File: src/rtl/uart_transmitter_if.sv
// TX buffer handshake between the UART register block and the TX engine.
// The register block side is the master; the TX engine is the slave.
interface uart_transmitter_if;
  logic [7:0] tx_data_i;   // TX buffer read data, valid the cycle after a pop
  logic       tx_empty_i;  // TX buffer empty
  logic       tx_cts_o;    // one-cycle pop strobe
  logic       tx_done_o;   // one-cycle pulse when the last stop bit ends

  modport master (
    output tx_data_i,
    output tx_empty_i,
    input  tx_cts_o,
    input  tx_done_o
  );

  modport slave (
    input  tx_data_i,
    input  tx_empty_i,
    output tx_cts_o,
    output tx_done_o
  );
endinterface

File: src/rtl/uart_transmitter.sv
// UART TX engine: pops one byte per frame from the TX buffer and serialises
// start, data (LSB first), optional parity and 1/2 stop bits at the baud rate.
module uart_transmitter #(
  parameter int unsigned OVERSAMPLE = 16,
  parameter int unsigned TICK_CNT_W = 15
) (
  input  logic                  clk_i,
  input  logic                  rst_i,
  uart_transmitter_if.slave     tx_if,
  input  logic                  tx_enable_i,
  input  logic [1:0]            data_lenght_i,
  input  logic                  stop_bits_i,
  input  logic                  parity_enable_i,
  input  logic                  parity_mode_i,
  input  logic [TICK_CNT_W-1:0] divider_i,
  input  logic                  flow_control_i,
  input  logic                  cts_n_i,
  output logic                  uart_tx_o
);

  localparam int unsigned     OS_W    = (OVERSAMPLE > 1) ? $clog2(OVERSAMPLE) : 1;
  localparam logic [OS_W-1:0] OS_LAST = OS_W'(OVERSAMPLE - 1);

  typedef enum logic [2:0] {
    IDLE, FETCH, LOAD, START, DATA, PARITY, STOP
  } state_t;

  state_t                r_state, w_state_next;
  logic                  r_cts_meta, r_cts_sync;
  logic [TICK_CNT_W-1:0] r_tick_cnt;
  logic [OS_W-1:0]       r_os_cnt;
  logic [2:0]            r_bit_cnt;
  logic [7:0]            r_shift, w_shift_next;
  logic [1:0]            r_len;
  logic                  r_stop, r_par_en, r_parity;
  logic [TICK_CNT_W-1:0] r_div;
  logic                  r_tx, w_tx_next;
  logic                  r_done, w_done_next;
  logic                  w_running, w_tick, w_bit_end;
  logic                  w_last_data, w_last_stop;
  logic [7:0]            w_data_mask;
  logic                  w_parity_calc;
  logic                  w_cts;

  assign w_running   = (r_state == START) || (r_state == DATA) ||
                       (r_state == PARITY) || (r_state == STOP);
  assign w_tick      = w_running && (r_tick_cnt == r_div);
  assign w_bit_end   = w_tick && (r_os_cnt == OS_LAST);
  assign w_last_data = (r_bit_cnt == (3'd4 + {1'b0, r_len}));
  assign w_last_stop = (r_bit_cnt == {2'b00, r_stop});

  // Two-stage synchroniser for the asynchronous clear-to-send input
  always_ff @(posedge clk_i) begin
    if (rst_i) begin
      r_cts_meta <= 1'b1;
      r_cts_sync <= 1'b1;
    end else begin
      r_cts_meta <= cts_n_i;
      r_cts_sync <= r_cts_meta;
    end
  end

  // Baud tick, oversample and bit counters; held at zero outside the frame
  always_ff @(posedge clk_i) begin
    if (rst_i || !w_running) begin
      r_tick_cnt <= '0;
      r_os_cnt   <= '0;
      r_bit_cnt  <= '0;
    end else begin
      r_tick_cnt <= w_tick ? '0 : r_tick_cnt + TICK_CNT_W'(1);
      if (w_tick)
        r_os_cnt <= (r_os_cnt == OS_LAST) ? '0 : r_os_cnt + OS_W'(1);
      if (w_bit_end)
        r_bit_cnt <= (w_state_next != r_state) ? '0 : r_bit_cnt + 3'd1;
    end
  end

  // Active data bit mask and parity of the byte being loaded
  always_comb begin
    w_data_mask = 8'hFF;
    case (data_lenght_i)
      2'b00:   w_data_mask = 8'h1F;
      2'b01:   w_data_mask = 8'h3F;
      2'b10:   w_data_mask = 8'h7F;
      default: w_data_mask = 8'hFF;
    endcase
    w_parity_calc = (^(tx_if.tx_data_i & w_data_mask)) ^ parity_mode_i;
  end

  // Per-frame configuration, latched once in LOAD
  always_ff @(posedge clk_i) begin
    if (rst_i) begin
      r_len    <= '0;
      r_stop   <= 1'b0;
      r_par_en <= 1'b0;
      r_parity <= 1'b0;
      r_div    <= '0;
    end else if (r_state == LOAD) begin
      r_len    <= data_lenght_i;
      r_stop   <= stop_bits_i;
      r_par_en <= parity_enable_i;
      r_parity <= w_parity_calc;
      r_div    <= divider_i;
    end
  end

  // FSM state register
  always_ff @(posedge clk_i) begin
    if (rst_i) r_state <= IDLE;
    else       r_state <= w_state_next;
  end

  // Next state, shift register and registered line/done values
  always_comb begin
    w_state_next = r_state;
    w_shift_next = r_shift;
    w_done_next  = 1'b0;
    w_cts        = 1'b0;
    case (r_state)
      IDLE:
        if (tx_enable_i && !tx_if.tx_empty_i && (!flow_control_i || !r_cts_sync))
          w_state_next = FETCH;
      FETCH: begin
        w_cts        = 1'b1;
        w_state_next = LOAD;
      end
      LOAD: begin
        w_shift_next = tx_if.tx_data_i;
        w_state_next = START;
      end
      START:
        if (w_bit_end) w_state_next = DATA;
      DATA:
        if (w_bit_end) begin
          w_shift_next = {1'b0, r_shift[7:1]};
          if (w_last_data) w_state_next = r_par_en ? PARITY : STOP;
        end
      PARITY:
        if (w_bit_end) w_state_next = STOP;
      STOP:
        if (w_bit_end && w_last_stop) begin
          w_done_next  = 1'b1;
          w_state_next = IDLE;
        end
      default: w_state_next = IDLE;
    endcase
    // The line is registered, so it is computed from the state being entered
    case (w_state_next)
      START:   w_tx_next = 1'b0;
      DATA:    w_tx_next = w_shift_next[0];
      PARITY:  w_tx_next = r_parity;
      default: w_tx_next = 1'b1;
    endcase
  end

  // Shift register and output flops
  always_ff @(posedge clk_i) begin
    if (rst_i) begin
      r_shift <= '0;
      r_tx    <= 1'b1;
      r_done  <= 1'b0;
    end else begin
      r_shift <= w_shift_next;
      r_tx    <= w_tx_next;
      r_done  <= w_done_next;
    end
  end

  assign uart_tx_o       = r_tx;
  assign tx_if.tx_done_o = r_done;
  assign tx_if.tx_cts_o  = w_cts;

endmodule

File: src/flat_wrapper.sv
// flat-port wrapper written by rule: the top's interface ports become plain ports
module uart_transmitter_flat 
#(
  parameter int unsigned OVERSAMPLE = 16,
  parameter int unsigned TICK_CNT_W = 15
)
  (clk_i, rst_i, tx_enable_i, data_lenght_i, stop_bits_i, parity_enable_i, parity_mode_i, divider_i, flow_control_i, cts_n_i, uart_tx_o, tx_if_tx_data_i, tx_if_tx_empty_i, tx_if_tx_cts_o, tx_if_tx_done_o);
  uart_transmitter_if tx_if_i ();
  input  logic clk_i;
  input  logic rst_i;
  input  logic tx_enable_i;
  input  logic [1:0] data_lenght_i;
  input  logic stop_bits_i;
  input  logic parity_enable_i;
  input  logic parity_mode_i;
  input  logic [TICK_CNT_W-1:0] divider_i;
  input  logic flow_control_i;
  input  logic cts_n_i;
  output logic uart_tx_o;
  input wire logic [$bits(tx_if_i.tx_data_i)-1:0] tx_if_tx_data_i;
  input wire logic [$bits(tx_if_i.tx_empty_i)-1:0] tx_if_tx_empty_i;
  output wire logic [$bits(tx_if_i.tx_cts_o)-1:0] tx_if_tx_cts_o;
  output wire logic [$bits(tx_if_i.tx_done_o)-1:0] tx_if_tx_done_o;
  assign tx_if_i.tx_data_i = tx_if_tx_data_i;
  assign tx_if_i.tx_empty_i = tx_if_tx_empty_i;
  assign tx_if_tx_cts_o = tx_if_i.tx_cts_o;
  assign tx_if_tx_done_o = tx_if_i.tx_done_o;
  uart_transmitter #(.OVERSAMPLE(OVERSAMPLE), .TICK_CNT_W(TICK_CNT_W)) u_core (.clk_i(clk_i), .rst_i(rst_i), .tx_if(tx_if_i), .tx_enable_i(tx_enable_i), .data_lenght_i(data_lenght_i), .stop_bits_i(stop_bits_i), .parity_enable_i(parity_enable_i), .parity_mode_i(parity_mode_i), .divider_i(divider_i), .flow_control_i(flow_control_i), .cts_n_i(cts_n_i), .uart_tx_o(uart_tx_o));
endmodule
File: config.mk
export PLATFORM = asap7
export DESIGN_NAME = uart_transmitter_flat
export DESIGN_NICKNAME = d
export VERILOG_FILES = /design/src/rtl/uart_transmitter_if.sv /design/src/rtl/uart_transmitter.sv /design/src/flat_wrapper.sv
export SDC_FILE = /design/constraint.sdc
export NUM_CORES = 1
export LEC_CHECK = 0
export ABC_AREA = 1
export BUFFER_PORTS_ARGS = -buffer_cell BUFx2_ASAP7_75t_R
export CAP_MARGIN = 10
export CORE_MARGIN = 1
export CORE_UTILIZATION = 64
export CORNER = WC
export DETAILED_ROUTE_END_ITERATION = 10
export PLACE_DENSITY = 0.87
export SLEW_MARGIN = 15
export SYNTH_ARGS = -nofsm -noshare
export SYNTH_HDL_FRONTEND = slang
export SYNTH_SLANG_ARGS = --single-unit
export TNS_END_PERCENT = 100
File: constraint.sdc
# times in ps, capacitances in fF
create_clock -name clk_i -period 1420 [get_ports clk_i]
set_clock_uncertainty 15 [all_clocks]
set_input_delay 142 -clock clk_i [delete_from_list [all_inputs] [get_ports clk_i]]
set_output_delay 142 -clock clk_i [all_outputs]
set_load 2 [all_outputs]
==> metrics.txt, run 1 <==
status=completed; DIE WIDTH=10.8 um; fmax=1630 MHz; Min Hold Slack=54.8 ps; design area=54.0 um2; Unique masters post-synth=36; clock latency on the worst-skew pair=97 ps; Worst VDD drop=0.578 mV; CP startpoint kind=flop; Synth area leaders=DFFHQNx1 (33%), NAND2x1 (8.6%), XOR2x2 (6.1%); CP Data Required Time=1503 ps; # rows=32; busiest grt layer=M2; # H-tree levels=3; DR pass1 iterations=3; Starting Density=0.658; DRC errors left=0; cells after synthesis=393; DP Area=52.2 um2; worst-path maximum fanout=40; Area Overhead vs Synth=8.65%; Yosys top cell area share=0.334; largest net degree at the start of global routing=41; Worst-path clk slew=48 ps; Resize count post-CTS=0; fin. max-slew vios=0; Reg2Reg Setup Slack=807 ps; GRT Total Usage=0.0896; mean area per synthesized cell=0.127 um2; post-CTS setup buffer count=0; CTS buffer count=9; I/O Pins=37; fraction of layout cells with a size suffix above 1=0.382; slew of the pin with the lowest slew margin=260 ps; Max Cap Viol=0; Power per Cell Area=1710 nW/um2; die height=10.8 um; global-route track usage on M4=0.0378; final setup vio count=0; DRT iter0 DRCs=84; most frequent cell after synthesis=DFFHQNx1; vias in the first global route=2951; CTS sink cnt=57; TritonCTS clock tree=done; critical path class=flop to flop; M2 track demand over resource=0.213; Antenna diodes=0; Most used DFF post-synth=DFFHQNx1; RSZ-0062 raised after global routing=no; grt ovf=0; Design Power=92.3 uW; final period utilization=0.432; M3 GRT Util=0.164; Yosys warnings=1; Worst slew margin=0.186; Cell Area, Synth=49.7 um2; setup TNS=0 ps; share of async-settable or async-resettable flops after synthesis=0; die area=117 um2; Post-Syn Nets=427; Final HPWL DP=604 um; worst hold path class=flop to flop; clk root buf=BUFx2; Total Nets Final=448; Synth top cells by count=DFFHQNx1 (57), INVx1 (54), NAND2x1 (49); GP Congestion=0.563; core region area=75.6 um2; drt wl/cell=1.61 um; sequential share of the synthesized area=0.334; hold buffers post-CTS=0; Synth Register Bits=57; Clock Tree Buf Depth=2; vias per std cell=6.37; WL final=778 um; first-pass GRT wire length=1310 um; Critical Path AT=696 ps; Final Hold Vio Count=0; CP Capture Type=flop; post-route ant nets=0; Leak=678 nW; post-layout min period=613 ps; cell taking the most area after synthesis=DFFHQNx1; vias=3075; Buffers on Ports=36
## stage by stage
step	setup slack (ps)	std cells	util
global route	782	483	0.715
CTS	808	483	0.715
finish	807	483	0.715
global placement	818	467	0.691
floorplan	920	393	-
detailed placement	805	467	0.691
## per-layer routing
layer  wire, um  share of wire
M7            0              0
M6            0              0
M5           25          0.032
M4           62          0.080
M3          358           0.46
M2          332           0.43
## power by group
part	switching, mW	internal [mW]	leakage (nW)	total (mW)
logic	0.00908	0.00967	498	0.0192
clock network	0.0152	0.0163	32.5	0.0315
registers	0.00150	0.0399	148	0.0415
total	0.0257	0.0659	678	0.0923
## final cells by class
type / count / area [um2]
well taps: 64 / 1.87
inverters: 59 / 2.70
fillers: 355 / 21.5
repair buffers: 37 / 2.70
multi-input cells: 250 / 28.3
flip-flops and latches: 57 / 16.6
clock inverters: 4 / 0.350
clock buffers: 12 / 1.50
## worst max-delay path, cell delays in order (launching register included)
cell	delay (ps)
DFFHQNx1	138
INVx4	33
AND3x1	117
INVx2	146
AND2x4	77
AO21x1	39
OAI21x1	27
NAND2x2	16
## final timing paths
path / startpoint / to / cells past startpoint
worst min-delay path: u_core.r_cts_meta / u_core.r_cts_sync / 1
worst min register to register: u_core.r_cts_meta / u_core.r_cts_sync / 1
worst max-delay path: u_core.r_state[1] / u_core.uart_tx_o / 7
worst max register to register: u_core.r_state[1] / u_core.uart_tx_o / 7
## cells by family (layout without fill, tap and decap cells)
logic type	after synthesis	after routing	share of synthesized area
and+or+nand+nor	143	143	0.298
buffers and inverters	86	112	0.0967
AOI/OAI and AO/OA	74	74	0.165
DFF	57	57	0.334
xor gates and xnor gates	33	33	0.107
## registers in the layout, summed over array words and instances, names as in the netlist
signal                  cells
u_core.r_par_en             1
u_core.r_tick_cnt          15
u_core.r_cts_sync           1
u_core.r_shift              8
u_core.r_os_cnt             4
u_core.r_bit_cnt            3
u_core.tx_if.tx_done_o      1
u_core.r_len                2
u_core.r_parity             1
u_core.r_div               15
u_core.r_stop               1
u_core.uart_tx_o            1
u_core.r_cts_meta           1
u_core.r_state              3
## cells in the final DEF (no fill, tap or decap), drive strengths merged
cell type and count:
OAI22 1, NOR2 29, OAI21 8, DFFHQN 57, BUF 49, XOR2 19
OR3 3, NAND2 58, OA211 18, OA21 17, AND4 4, OR2 2
XNOR2 14, AO32 3, AO22 1, AOI211 1, AND5 1, AND2 12
NOR3 6, NAND3 4, AO21 10, AND3 24, INV 63, AOI21 15
Power figures use the tool's default switching activity.
==> run 2, diff against run 1 <==
--- a/config.mk
+++ b/config.mk
@@ -9,10 +9,10 @@
 export BUFFER_PORTS_ARGS = -buffer_cell BUFx2_ASAP7_75t_R
 export CAP_MARGIN = 10
 export CORE_MARGIN = 1
-export CORE_UTILIZATION = 64
+export CORE_UTILIZATION = 54
 export CORNER = WC
 export DETAILED_ROUTE_END_ITERATION = 10
-export PLACE_DENSITY = 0.87
+export PLACE_DENSITY = 0.78
 export SLEW_MARGIN = 15
 export SYNTH_ARGS = -nofsm -noshare
 export SYNTH_HDL_FRONTEND = slang
==> constraint.sdc (replaced) <==
# times in ps, capacitances in fF
create_clock -name clk_i -period 550 [get_ports clk_i]
set_clock_uncertainty 15 [all_clocks]
set_input_delay 55 -clock clk_i [delete_from_list [all_inputs] [get_ports clk_i]]
set_output_delay 55 -clock clk_i [all_outputs]
set_load 2 [all_outputs]
==> run 2 against run 1 <==
Effect of this change: combinational power grew to 2.8 times the previous value; total power grew to 2.6 times the previous value; hold slack lost 45 ps; die area is 15% higher; cell count grew 12%; highest routed layer unchanged.
==> metrics.txt, run 2 (synthesis results as in run 1) <==
Clock Tree Buf Depth=2 (unchanged); vias=3320 (was 3075); setup TNS=0 ps (unchanged); Total Nets Final=501 (was 448); CP Capture Type=flop (unchanged); Reg2Reg Setup Slack=12 ps (was 807 ps); worst-path maximum fanout=4 (was 40); final period utilization=0.977 (was 0.432); Final Hold Vio Count=0 (unchanged); clk root buf=BUFx2 (unchanged); fin. max-slew vios=0 (unchanged); DIE WIDTH=11.6 um (was 10.8 um); Antenna diodes=0 (unchanged); largest net degree at the start of global routing=33 (was 41); commonest non-fill, non-tap cell in the layout=BUFx2 (was DFFHQNx1); vias in the first global route=3171 (was 2951); RSZ-0062 raised after global routing=yes (was no); GRT Total Usage=0.0768 (was 0.0896); Power per Cell Area=4080 nW/um2 (was 1710 nW/um2); I/O Pins=37 (unchanged); final setup vio count=0 (unchanged); Critical Path AT=595 ps (was 696 ps); fraction of layout cells with a size suffix above 1=0.456 (was 0.382); Final HPWL DP=598 um (was 604 um); TritonCTS clock tree=done (unchanged); WL final=833 um (was 778 um); worst hold path class=input pin to flop (was flop to flop); # H-tree levels=3 (unchanged); post-layout min period=538 ps (was 613 ps); Starting Density=0.551 (was 0.658); Worst R2R End=u_core.r_tick_cnt[13] (was u_core.uart_tx_o); Reg area=16.6 um2 (about the same); setup slack after layout=12.5 ps (was 807 ps); most frequent cells in the layout=BUFx2 (96), DFFHQNx1 (56), INVx1 (52) (was DFFHQNx1 (57), INVx1 (53), NAND2x1 (49)); first-pass GRT wire length=1330 um (was 1310 um); DRT iter0 DRCs=45 (was 84); status=completed (unchanged); vias per std cell=6.13 (was 6.37); CTS sink cnt=57 (unchanged); CP startpoint kind=flop (unchanged); Hold Startpoint=tx_if_tx_data_i[6] (was u_core.r_cts_meta); Worst slew margin=0.539 (was 0.186); DR pass1 iterations=2 (was 3); fmax=1860 MHz (was 1630 MHz); largest registers=u_core.r_div (15), u_core.r_tick_cnt (15), u_core.r_shift (8) (unchanged); Worst VDD drop=1.29 mV (was 0.578 mV); DP Area=53.2 um2 (was 52.2 um2); Leak=743 nW (was 678 nW); grt ovf=0 (unchanged); design area=58.1 um2 (was 54.0 um2); CTS buffer count=9 (unchanged); hold path cells=3 (was 1); DRC errors left=0 (unchanged); worst r2r path cells=12 (was 7); clock latency on the worst-skew pair=97 ps (about the same); Hold Path Sink=u_core.r_shift[6] (was u_core.r_cts_sync); slew of the pin with the lowest slew margin=147 ps (was 260 ps); CP Data Required Time=608 ps (was 1503 ps); dpl ws=14.0 ps (was 805 ps); FF-to-FF Start=u_core.r_tick_cnt[0] (was u_core.r_state[1]); Multi-input gate area=28.3 um2 (unchanged); Buffers on Ports=36 (unchanged); core region area=90.3 um2 (was 75.6 um2); Max Cap Viol=0 (unchanged); # rows=35 (was 32); post-route ant nets=0 (unchanged); FILL cells=446 (was 355); GP Congestion=0.548 (was 0.563); die area=135 um2 (was 117 um2); Area Overhead vs Synth=16.7% (was 8.65%); critical path class=flop to flop (unchanged); drt wl/cell=1.54 um (was 1.61 um); Worst-path clk slew=56 ps (was 48 ps); die height=11.6 um (was 10.8 um)
-- run 2: cell types whose count changed in the layout (fill, tap and decap cells not counted), sizes merged --
| cell | previous run | this run |
|---|---|---|
| BUF | 49 | 101 |
| INV | 63 | 64 |
-- run 2: per-layer routing --
metal  up-vias  wire length [um]  track usage
M1        1388                 -            -
M2        1763               351        0.172
M3         136               394        0.147
M4          33                55       0.0248
M5           0                32       0.0343
M6           0                 0            0
M7           -                 0            0
-- run 2: worst max path at each step --
| stage | from | to | slack (ps) | depth (start not counted) |
|---|---|---|---|---|
| after floorplan | u_core.r_tick_cnt[0] | u_core.r_tick_cnt[13] | 50 | 12 |
| after global placement | u_core.r_state[1] | u_core.uart_tx_o | 24 | 12 |
| after detailed placement | u_core.r_state[1] | u_core.uart_tx_o | 14 | 12 |
| after CTS | u_core.r_tick_cnt[0] | u_core.r_tick_cnt[13] | 8 | 12 |
| after global routing | u_core.r_tick_cnt[0] | u_core.r_tick_cnt[13] | -8 | 12 |
| final | u_core.r_tick_cnt[0] | u_core.r_tick_cnt[13] | 12 | 12 |
-- run 2: cell type report --
class,instances,area share
Clock inverter,5,0.00703
Clock buffer,11,0.0223
Sequential cell,57,0.286
Tap cell,70,0.0351
Timing Repair Buffer,90,0.115
Multi-Input combinational cell,250,0.488
Inverter,59,0.0467
-- run 2: power breakdown --
part	switching, mW	total (mW)	internal (mW)
Sequential	0.00378	0.107	0.103
Clock	0.0396	0.0763	0.0366
Combinational	0.0251	0.0534	0.0278
Total	0.0685	0.237	0.167
-- run 2: repair_timing --
| item | in CTS | in global routing |
|---|---|---|
| hold buffers | 29 | 9 |
| hold endpoints to repair | 25 | 9 |
| setup buffers | 0 | 5 |
| resized for setup | 0 | 3 |
| setup endpoints to repair | 0 | 10 |
-- run 2: through the flow --
stage          hold slack, ps   util  power, mW  cells
4_1_cts                 0.467  0.631      0.236    528
3_5_place_dp             53.4  0.589      0.161    483
6_report                 9.57  0.643      0.237    542
2_1_floorplan            52.4      -      0.156    393
3_3_place_gp             53.0  0.589      0.160    483
5_1_grt                 0.368  0.643      0.244    542
-- run 2: critical path, stage by stage (launching register included) --
cell	delay, ps
DFFHQNx1	107
NOR2x1	37
AND2x4	38
NAND2x2	21
NOR2x1	30
NAND2x2	31
NOR2x1	28
NAND2x1	40
NOR2x1	36
NAND2x2	33
NOR2x2	28
XOR2x2	52
NOR2x2	14
